File: src/rtl/mpf_prim_fifo_lutram_pkg.sv
// Shared helpers for the LUTRAM FIFO primitives: pointer-width derivation.
package mpf_prim_fifo_lutram_pkg;

    // Address width for a power-of-two depth; never narrower than one bit.
    function automatic int unsigned mpf_ptr_bits(input int unsigned n_entries);
        return (n_entries < 2) ? 1 : $clog2(n_entries);
    endfunction

endpackage

File: src/rtl/mpf_prim_lutram.sv
// Distributed-RAM array: synchronous write port, asynchronous read port.
module mpf_prim_lutram
    import mpf_prim_fifo_lutram_pkg::*;
#(
    parameter int unsigned N_DATA_BITS = 32,
    parameter int unsigned N_ENTRIES   = 2,
    localparam int unsigned ADDR_W     = mpf_ptr_bits(N_ENTRIES)
) (
    input  logic                   clk,
    input  logic                   wr_en,
    input  logic [ADDR_W-1:0]      wr_addr,
    input  logic [N_DATA_BITS-1:0] wr_data,
    input  logic [ADDR_W-1:0]      rd_addr,
    output logic [N_DATA_BITS-1:0] rd_data
);

    logic [N_DATA_BITS-1:0] mem [N_ENTRIES];

    // Write the addressed slot on the rising edge.
    // NOTE: the storage array has no reset; clearing it would stop it mapping
    // onto distributed RAM, and the pointers already mark every slot invalid.
    always_ff @(posedge clk) begin
        if (wr_en) begin
            mem[wr_addr] <= wr_data;
        end
    end

    assign rd_data = mem[rd_addr];

endmodule

File: src/rtl/mpf_prim_fifo_lutram.sv
// Show-ahead FIFO on LUTRAM storage with an optional output register stage.
module mpf_prim_fifo_lutram
    import mpf_prim_fifo_lutram_pkg::*;
#(
    parameter int unsigned N_DATA_BITS     = 32,
    parameter int unsigned N_ENTRIES       = 2,
    parameter int unsigned THRESHOLD       = 1,
    parameter int unsigned REGISTER_OUTPUT = 0
) (
    input  logic                   clk,
    input  logic                   reset,
    input  logic [N_DATA_BITS-1:0] enq_data,
    input  logic                   enq_en,
    output logic                   notFull,
    output logic                   almostFull,
    output logic [N_DATA_BITS-1:0] first,
    input  logic                   deq_en,
    output logic                   notEmpty
);

    localparam int unsigned PTR_W = mpf_ptr_bits(N_ENTRIES);
    localparam int unsigned CNT_W = PTR_W + 1;

    logic [PTR_W-1:0]       wr_ptr_q, wr_ptr_d;
    logic [PTR_W-1:0]       rd_ptr_q, rd_ptr_d;
    logic [CNT_W-1:0]       count_q,  count_d;
    logic [CNT_W-1:0]       free_slots;
    logic [N_DATA_BITS-1:0] rd_data;
    logic                   enq_ok;
    logic                   deq_ok;
    logic                   core_pop;
    logic                   core_not_empty;

    mpf_prim_lutram #(
        .N_DATA_BITS (N_DATA_BITS),
        .N_ENTRIES   (N_ENTRIES)
    ) u_lutram (
        .clk     (clk),
        .wr_en   (enq_ok),
        .wr_addr (wr_ptr_q),
        .wr_data (enq_data),
        .rd_addr (rd_ptr_q),
        .rd_data (rd_data)
    );

    // Flags decode registered occupancy only, so strobes never reach outputs.
    assign core_not_empty = (count_q != '0);
    assign notFull        = (count_q != CNT_W'(N_ENTRIES));
    assign free_slots     = CNT_W'(N_ENTRIES) - count_q;
    assign almostFull     = (free_slots <= CNT_W'(THRESHOLD));

    // An enqueue into a full core is dropped outright.
    assign enq_ok = enq_en && notFull;

    // Next pointer and occupancy from the accepted push and the core pop.
    // NOTE: every always_comb output gets a default first so no path leaves
    // it unassigned, which would otherwise infer a latch.
    always_comb begin
        wr_ptr_d = wr_ptr_q;
        rd_ptr_d = rd_ptr_q;
        count_d  = count_q;
        if (enq_ok) begin
            wr_ptr_d = wr_ptr_q + PTR_W'(1);
        end
        if (core_pop) begin
            rd_ptr_d = rd_ptr_q + PTR_W'(1);
        end
        case ({enq_ok, core_pop})
            2'b10:   count_d = count_q + CNT_W'(1);
            2'b01:   count_d = count_q - CNT_W'(1);
            default: count_d = count_q;
        endcase
    end

    // Pointer and occupancy registers; reset empties the FIFO at once.
    // NOTE: clocked state uses non-blocking assignment so every register
    // samples pre-edge values regardless of block ordering.
    always_ff @(posedge clk or posedge reset) begin
        if (reset) begin
            wr_ptr_q <= '0;
            rd_ptr_q <= '0;
            count_q  <= '0;
        end else begin
            wr_ptr_q <= wr_ptr_d;
            rd_ptr_q <= rd_ptr_d;
            count_q  <= count_d;
        end
    end

    if (REGISTER_OUTPUT != 0) begin : g_reg_out
        logic                   out_valid_q, out_valid_d;
        logic [N_DATA_BITS-1:0] out_data_q;

        // Refill the output stage whenever it is empty or being consumed.
        assign deq_ok      = deq_en && out_valid_q;
        assign core_pop    = core_not_empty && (!out_valid_q || deq_ok);
        assign out_valid_d = core_not_empty || (out_valid_q && !deq_ok);

        // Output stage register: holds the head entry off the LUTRAM read path.
        always_ff @(posedge clk or posedge reset) begin
            if (reset) begin
                out_valid_q <= 1'b0;
                out_data_q  <= '0;
            end else begin
                out_valid_q <= out_valid_d;
                if (core_pop) begin
                    out_data_q <= rd_data;
                end
            end
        end

        assign first    = out_data_q;
        assign notEmpty = out_valid_q;
    end else begin : g_comb_out
        assign deq_ok   = deq_en && core_not_empty;
        assign core_pop = deq_ok;
        // Gate the unreset array so an empty FIFO presents zero.
        assign first    = core_not_empty ? rd_data : '0;
        assign notEmpty = core_not_empty;
    end

`ifndef SYNTHESIS
    // Flag protocol violations; the offending strobe is ignored by the logic.
    always @(posedge clk) begin
        if (!reset) begin
            assert (!(enq_en && !notFull))
                else $warning("mpf_prim_fifo_lutram: enq_en while full ignored");
            assert (!(deq_en && !notEmpty))
                else $warning("mpf_prim_fifo_lutram: deq_en while empty ignored");
        end
    end
`endif

endmodule

File: config.mk
export PLATFORM = asap7
export DESIGN_NAME = mpf_prim_fifo_lutram
export DESIGN_NICKNAME = d
export VERILOG_FILES = /design/src/rtl/mpf_prim_fifo_lutram_pkg.sv /design/src/rtl/mpf_prim_lutram.sv /design/src/rtl/mpf_prim_fifo_lutram.sv
export SDC_FILE = /design/constraint.sdc
export NUM_CORES = 1
export LEC_CHECK = 0
export BUFFER_PORTS_ARGS = -buffer_cell BUFx2_ASAP7_75t_R
export CAP_MARGIN = 10
export CORE_MARGIN = 1
export CORE_UTILIZATION = 40
export CORNER = BC
export DETAILED_ROUTE_END_ITERATION = 10
export PLACE_DENSITY = 0.71
export SKIP_CTS_REPAIR_TIMING = 1
export SLEW_MARGIN = 10
export SYNTH_ARGS = -nofsm -noshare
export SYNTH_HDL_FRONTEND = slang
export SYNTH_HIERARCHICAL = 1
export SYNTH_MINIMUM_KEEP_SIZE = 0
export SYNTH_SLANG_ARGS = --single-unit
File: constraint.sdc
# times in ps, capacitances in fF
create_clock -name clk -period 190 [get_ports clk]
set_input_delay 28.5 -clock clk [delete_from_list [all_inputs] [get_ports clk]]
set_output_delay 28.5 -clock clk [all_outputs]
set_load 3 [all_outputs]
==> results of run 1 <==
## layer usage
layer  part of all wire [%]  GRT usage (%)
M4                      7.6           2.48
M2                       43           14.8
M5                      4.3           3.20
M7                        0              0
M6                        0              0
M3                       45           12.4
## stage by stage
step | setup WS (ps) | TNS [ps]
floorplan | 12.5 | 0
global placement | 14.5 | 0
detailed placement | 13.5 | 0
CTS | -37.6 | -1058
global route | -39.9 | -1220
finish | -34.8 | -994
## cell families (layout without fill, tap and decap cells)
logic type,count (synthesis),in the layout,synth area share [%]
AO/OA/AOI/OAI,100,100,20.4
XOR/XNOR,3,3,1.01
buffers and inverters,68,181,10.2
flip-flops,68,68,42.4
other,1,4,0.0918
AND/OR/NAND/NOR,139,139,25.9
## path summary, 6_finish.rpt
path | startpoint | to | slack, ps | cells past startpoint
setup / recovery | rd_ptr_q | first[23] | -35 | 6
hold / removal | reset | count_q[1] | 7 | 4
setup reg to reg | count_q[0] | u_lutram/mem[1][7] | 22 | 6
hold reg to reg | u_lutram/mem[0][6] | u_lutram/mem[0][6] | 45 | 2
max in group asynchronous | reset | wr_ptr_q | 170 | 4
min in group clk | enq_data[0] | u_lutram/mem[1][0] | 9 | 3
## power groups by stage
stage               clock network (uW)  logic (uW)  registers [uW]
floorplan                            0        1570            1200
global placement                     0        1830            1210
detailed placement                   0        1840            1210
CTS                                412        1850            1190
global route                       427        2110            1210
finish                             406        2020            1200
## registers in the layout, summed over array words and instances (netlist names)
name,cells
count_q,2
rd_ptr_q,1
u_lutram/mem,64
wr_ptr_q,1
## synth_stat cells, drive strengths merged
cell type and n:
AO21 65, DFFHQN 64, INV 40, AND2 36, NAND2 35, AND3 33, NOR2 33, OA21 33
BUF 28, DFFASRHQN 4, XNOR2 2, AND4 1, AO221 1, OA211 1, OR3 1, TIEHI 1
XOR2 1
## worst max-delay path, stage by stage, from the launching register on
cell and delay [ps]:
DFFASRHQNx1 49, INVx3 16, BUFx12f 18, NAND2x1 12, OA21x2 16, AND2x2 14
BUFx2 16
## layout make-up
cell class / count / area, um2 / area share, %
Tie cell: 4 / 0.175 / 0.291
Timing Repair Buffer: 125 / 10.8 / 18.0
Inverter: 40 / 1.84 / 3.05
Multi-Input combinational cell: 242 / 23.0 / 38.2
Clock buffer: 16 / 1.79 / 2.98
Tap cell: 80 / 2.33 / 3.88
Sequential cell: 68 / 20.2 / 33.5
==> reports/qor.csv, run 1 <==
metric,value,unit
Layout Cell Area excl Fill,60.2,um2
status,finished with violations,
failing checks,negative setup slack,
DR vias/cell,5.91,
Peak VDD IR,0.0220,V
post-synthesis cell area,47.6,um2
post-synth top area share,39.2,%
power share of the clock group,11.2,%
DIE AREA,167,um2
Rel. slew slack,86.5,%
# fillers,599,
sw frac,34.8,%
M2 WL,398,um
area of the core,117,um2
# H-tree levels,3,
Final Max Tran Viols,0,
most frequent cells in the layout,"BUFx2 (99), DFFHQNx1 (64), INVx1 (37), AO21x1 (37), AND2x2 (34)",
row cnt,40,
DIE HEIGHT,12.9,um
CP Launch Type,flop,
Logic pwr share,55.7,%
clock latency on the worst-skew pair,45,ps
RSZ-0062 raised after global routing,true,
root buffer cell,BUFx4,
CTS Sinks,68,
Max Cap Viol,0,
library cells used by synthesis,26,
actual slew at the worst max-slew pin,43.3,ps
first-pass GRT wire length,1.43,mm
IO Count,71,
largest net degree at the start of global routing,39,
M3 WL,420,um
"Arr. time, crit path",196,ps
DR WL/cell,1.62,um
Post-Place Cell Area,53.9,um2
DRC,0,
leak pwr,0.0374,uW
CTS tree,done,
Fin Hold WS,7.30,ps
Clock transition at path regs,16,ps
worst path required time,162,ps
hpwl dp,596,um
share of cells above drive strength 1,51.7,%
final core utilization,51.3,%
crit-path max FO,19,
Achievable Freq,4450,MHz
fin nets,526,
final WL,931,um
diodes inserted,0,
CTS buffer count,9,
"Avg Cell Area, Syn",0.126,um2
leading area contributor after synthesis,DFFHQNx1,
"most common cell after layout, fill and taps aside",BUFx2,
Clock Tree Buf Depth,2,
fin cells,575,
Hold Fails Final Rpt,0,
P&R area growth vs syn,26.3,%
Final Wtd Congestion,0.509,
port bufs,70,
Routed Antenna Nets,0,
Tot Pwr,3620,uW
post-synthesis sequential area ratio,42.4,%
crit path time final,225,ps
synth top area cells,"DFFHQNx1 (39%), OA21x2 (7.1%), AO21x1 (6.8%)",
PD cells,60200,nW/um2
Seq pwr share,33.1,%
GRT Total Usage,6.64,%
Placed Cells,519,
Setup WS post-layout,-34.8,ps
Final setup viols,34,
DR vias,3397,
Layout Skew,1.83,ps
routed wl M4,71,um
Power Internal,2360,uW
period utilization,118,%
Crit Path Class,flop to primary output,
Yosys reg bits,68,
critical path endpoint category,primary output,
chip width,12.9,um
type of the worst min-delay path,input pin to async pin,
Yosys warning count,33,
GRT overflow,0,
vias in the first global route,3162,
Initial Util,40.6,%
initial DRC count,35,
Sw Pwr,1260,uW
Mapped Cells,379,
DRT Pass-1 Iters,3,
No activity file was read; power rests on OpenSTA's default activity.
==> run 2: changes to the inputs <==
==> constraint.sdc (replaced) <==
# times in ps, capacitances in fF
create_clock -name clk -period 254 [get_ports clk]
set_input_delay 38.1 -clock clk [delete_from_list [all_inputs] [get_ports clk]]
set_output_delay 38.1 -clock clk [all_outputs]
set_load 3 [all_outputs]
==> reports/qor.csv, run 2 (synthesized netlist as in run 1, its figures left out) <==
metric,value,unit
status,"finished, final reports clean",
largest net degree at the start of global routing,35,
setup TNS,0,ps
Power Internal,1690,uW
type of the worst min-delay path,input pin to async pin,
Max Cap Viol,0,
diodes inserted,0,
biggest regs,"u_lutram/mem x64, count_q x2",
vias in the first global route,3034,
Logic pwr share,52.6,%
RSZ-0062 raised after global routing,false,
row cnt,40,
worst path required time,216,ps
power share of the clock group,13.1,%
# H-tree levels,3,
Max stage delay on crit path,51,ps
CP Launch Type,flop,
leak pwr,0.0341,uW
CP max stage cell,DFFASRHQNx1,
CTS Sinks,68,
Layout Skew,2.43,ps
Critical path origin,rd_ptr_q,
final WL,824,um
DR WL/cell,1.53,um
area of the core,117,um2
clock latency on the worst-skew pair,46,ps
actual slew at the worst max-slew pin,51.6,ps
GRT Total Usage,6.33,%
IO Count,71,
Seq pwr share,34.4,%
Rel. slew slack,83.9,%
crit-path max FO,13,
Crit Path Class,flop to primary output,
hpwl dp,605,um
CTS buffer count,9,
# fillers,603,
"most common cell after layout, fill and taps aside",BUFx2,
chip width,12.9,um
sw frac,34.9,%
P&R area growth vs syn,17.8,%
port bufs,70,
most frequent cells in the layout,"BUFx2 (71), DFFHQNx1 (64), INVx1 (37), AO21x1 (37), AND2x2 (35)",
cell family with most CP delay,buffers and inverters,
crit path time final,244,ps
DR vias/cell,5.78,
Sw Pwr,905,uW
Hold Fails Final Rpt,0,
largest reg by FF count,u_lutram/mem,
Layout Cell Area excl Fill,56.1,um2
share of cells above drive strength 1,46.3,%
Final Max Tran Viols,0,
initial DRC count,49,
routed wl M4,69,um
period utilization,96.3,%
DRT Pass-1 Iters,2,
"Arr. time, crit path",206,ps
DR vias,3107,
"Critical Path, Cell by Cell",INVx3 -> BUFx3 -> NAND2x1 -> OA21x2 -> AND2x2 -> BUFx2,
Routed Antenna Nets,0,
Clock transition at path regs,17,ps
Final Wtd Congestion,0.500,
CTS tree,done,
DIE AREA,167,um2
PD cells,46200,nW/um2
Post-Place Cell Area,53.7,um2
Final setup viols,0,
root buffer cell,BUFx4,
Initial Util,40.6,%
max reg flops,64,
FF-to-FF Start,count_q[0],
worst path bufs/invs,3,
Achievable Freq,4090,MHz
Clock Tree Buf Depth,2,
Peak VDD IR,0.0153,V
first-pass GRT wire length,1.36,mm
fin nets,489,
DIE HEIGHT,12.9,um
DRC,0,
M3 WL,358,um
critical path endpoint category,primary output,
M2 WL,367,um
GRT overflow,0,
==> run 2: changes by cell type in the layout (fill, tap and decap cells not counted), sizes merged <==
cell,delta
INV,+4
BUF,-41
==> run 2: area by class of cell <==
class                           count  area, um2  share of cell area, %
Inverter                           40       1.84                   3.27
Tap cell                           80       2.33                   4.16
Multi-Input combinational cell    242       22.5                   40.2
Clock inverter                      4      0.321                  0.572
Sequential cell                    68       20.2                   36.0
Clock buffer                       12       1.71                   3.04
Timing Repair Buffer               88       7.01                   12.5
Tie cell                            4      0.175                  0.312
==> run 2: power groups by stage <==
stage | Sequential (uW) | Combinational (uW) | Clock, uW
after floorplan | 896 | 1180 | 0
after global placement | 909 | 1360 | 0
after detailed placement | 911 | 1360 | 0
after CTS | 895 | 1370 | 342
after global routing | 903 | 1430 | 353
final | 892 | 1360 | 339
==> run 2: worst register-to-register path, stage delays in order (launching register included) <==
cell and delay, ps:
DFFASRHQNx1 56, BUFx3 22, INVx4 5, OA21x2 19
BUFx6f 23, NAND2x1 20, BUFx3 25, AO21x1 21
==> run 2: metal layers <==
layer  share of wire [%]  GRT usage [%]
M7                     0              0
M3                    43           11.0
M4                   8.4           2.74
M5                   3.6           2.61
M6                     0              0
M2                    45           15.0
==> run 2: through the flow <==
step | hold slack, ps | total power [uW] | cells | setup WS (ps) | utilization (%)
global route | 2.69 | 2690 | 538 | 1.54 | 47.9
CTS | -9.89 | 2600 | 534 | 3.85 | 47.6
detailed placement | 44.9 | 2270 | 518 | 51.9 | 45.8
floorplan | 33.4 | 2070 | 382 | 70.2 | -
finish | 2.79 | 2590 | 538 | 9.50 | 47.9
global placement | 44.9 | 2260 | 518 | 56.3 | 45.8
==> run 2: final timing paths <==
kind,endpoint,slack (ps),depth (start not counted)
setup / recovery,first[4],10,6
hold / removal,rd_ptr_q,3,3
setup reg to reg,u_lutram/mem[0][10],54,7
hold reg to reg,u_lutram/mem[0][31],45,2
max in group asynchronous,count_q[0],239,3
min in group clk,u_lutram/mem[1][2],5,2
==> run 3: changes to the inputs <==
--- a/config.mk
+++ b/config.mk
@@ -5,13 +5,14 @@
 export SDC_FILE = /design/constraint.sdc
 export NUM_CORES = 1
 export LEC_CHECK = 0
+export ABC_AREA = 1
 export BUFFER_PORTS_ARGS = -buffer_cell BUFx2_ASAP7_75t_R
 export CAP_MARGIN = 10
 export CORE_MARGIN = 1
 export CORE_UTILIZATION = 40
 export CORNER = BC
 export DETAILED_ROUTE_END_ITERATION = 10
-export PLACE_DENSITY = 0.71
+export PLACE_DENSITY = 0.7
 export SKIP_CTS_REPAIR_TIMING = 1
 export SLEW_MARGIN = 10
 export SYNTH_ARGS = -nofsm -noshare
==> reports/qor.csv, run 3 <==
metric,value,unit
Initial Util,40.7,%
Fin Hold WS,3.11,ps
Max stage delay on crit path,66,ps
vias in the first global route,3815,
CTS Sinks,68,
Clock transition at path regs,16,ps
"Critical Path, Cell by Cell",BUFx6f -> NAND2x2 -> AND2x2 -> BUFx2,
Achievable Freq,4210,MHz
PD cells,44800,nW/um2
RSZ-0062 raised after global routing,false,
share of cells above drive strength 1,32.3,%
"most common cell after layout, fill and taps aside",NAND2x1,
synth top area cells,"DFFHQNx1 (29%), NAND3x1 (17%), NAND2x1 (14%)",
most frequent cell after synthesis,NAND2x1,
Final Max Tran Viols,0,
"Arr. time, crit path",200,ps
post-synthesis sequential area ratio,31.8,%
post-synth top area share,29.4,%
CP max stage cell,DFFASRHQNx1,
row cnt,46,
DR vias/cell,5.98,
most frequent cells in the layout,"NAND2x1 (100), BUFx2 (75), INVx1 (67)",
CTS buffer count,9,
GRT overflow,0,
CTS tree,done,
Layout Skew,2.33,ps
hpwl dp,726,um
status,"finished, final reports clean",
clock latency on the worst-skew pair,45,ps
FF-to-FF Start,count_q[1],
leak pwr,0.0411,uW
worst r2r dst,u_lutram/mem[0][27],
worst path required time,216,ps
# H-tree levels,3,
area of the core,156,um2
DIE HEIGHT,14.6,um
Layout Cell Area excl Fill,70.0,um2
pre-CTS WS,41.7,ps
P&R area growth vs syn,10.5,%
Clock Tree Buf Depth,2,
period utilization,93.6,%
asr flop ratio synth,5.88,%
cell family with most CP delay,flip-flops,
Post-synth top flop,DFFHQNx1,
Rel. slew slack,39.1,%
Mapped Cells,491,
type of the worst min-delay path,input pin to async pin,
Crit Path Class,flop to primary output,
Yosys warning count,33,
"Avg Cell Area, Syn",0.129,um2
library cells used by synthesis,23,
worst path bufs/invs,2,
DR WL/cell,1.64,um
DIE AREA,213,um2
first-pass GRT wire length,1.71,mm
max reg flops,64,
Final Wtd Congestion,0.548,
crit-path max FO,17,
DRC,0,
Final setup viols,0,
CP Launch Type,flop,
port bufs,70,
root buffer cell,BUFx4,
final WL,1.07,mm
largest reg by FF count,u_lutram/mem,
Setup WS post-layout,16.2,ps
Peak VDD IR,0.0140,V
chip width,14.6,um
IO Count,71,
GRT Total Usage,6.32,%
Post-Place Cell Area,67.5,um2
initial DRC count,93,
post-synthesis cell area,63.4,um2
actual slew at the worst max-slew pin,195,ps
leading area contributor after synthesis,DFFHQNx1,
Reg2Reg Depth,5,
largest net degree at the start of global routing,99,
synth cell count leaders,"NAND2x1 (101), INVx1 (69), NAND3x1 (66)",
Hold Fails Final Rpt,0,
Tot Pwr,3130,uW
biggest regs,"u_lutram/mem x64, count_q x2",
Routed Antenna Nets,0,
crit path time final,238,ps
reg2reg setup slack,16,ps
Yosys reg bits,68,
critical path endpoint category,primary output,
diodes inserted,0,
DRT Pass-1 Iters,3,
DR vias,3884,
fin nets,588,
Max Cap Viol,0,
run 3: cell count changes after synthesis, sizes merged, moves of 33 or more:
cell   change
AOI21     +34
NAND3     +66
AO21      -65
OAI21     +35
NAND2     +69
INV       +33
run 3: worst max-delay path by stage:
stage | to | slack, ps | cells after the start | startpoint
detailed placement | first[23] | 42 | 3 | count_q[1]
CTS | first[25] | -11 | 3 | count_q[1]
finish | first[4] | 16 | 4 | count_q[1]
global placement | first[31] | 45 | 3 | count_q[1]
global route | u_lutram/mem[0][29] | 2 | 5 | count_q[1]
floorplan | first[10] | 83 | 6 | rd_ptr_q
run 3: layout make-up:
class                           count  area [um2]
Sequential cell                    68        20.2
Timing Repair Buffer               86        7.07
Inverter                           73        3.35
Tie cell                            4       0.175
Multi-Input combinational cell    310        34.9
Tap cell                           92        2.68
Clock buffer                       15        1.56
Fill cell                         832        85.6
Clock inverter                      1      0.0729
run 3: cells by family (layout without fill, tap and decap cells):
| family | count (synthesis) | after routing | synth area share, % |
|---|---|---|---|
| and+or+nand+nor | 205 | 206 | 36.2 |
| buffers and inverters | 113 | 175 | 13.3 |
| AOI/OAI and AO/OA | 101 | 101 | 17.9 |
| DFF | 68 | 68 | 31.8 |
| xor gates and xnor gates | 3 | 3 | 0.759 |
| other | 1 | 4 | 0.0690 |
run 3: worst reg2reg max path, delay by kind of cell (launching register included):
| family | cells | stage delay [ps] |
|---|---|---|
| AND/OR/NAND/NOR | 2 | 112 |
| flip-flops | 1 | 66 |
| buffers and inverters | 2 | 42 |
| AO/OA/AOI/OAI | 1 | 16 |
run 3: per-stage QoR:
stage / std cells / TNS [ps] / util, %
2_1_floorplan: 494 / 0 / -
4_1_cts: 642 / -274 / 44.5
6_report: 649 / 0 / 45.0
5_1_grt: 649 / 0 / 45.0
3_5_place_dp: 626 / 0 / 43.4
3_3_place_gp: 626 / 0 / 43.4
run 3: report_power, final:
group	leakage [uW]	total (uW)	internal (uW)	switching (uW)
clock	0.00121	280	141	139
sequential	0.0105	910	781	129
combinational	0.0295	1940	808	1140
total	0.0411	3130	1730	1400
run 3: per-layer routing:
metal  vias up  wire, um  global-route usage [%]
M7           -         0                       0
M2        2048       415                    13.4
M6           0         0                       0
M1        1649         -                       -
M4          50        62                    1.87
M3         135       536                    12.6
M5           2        51                    3.04
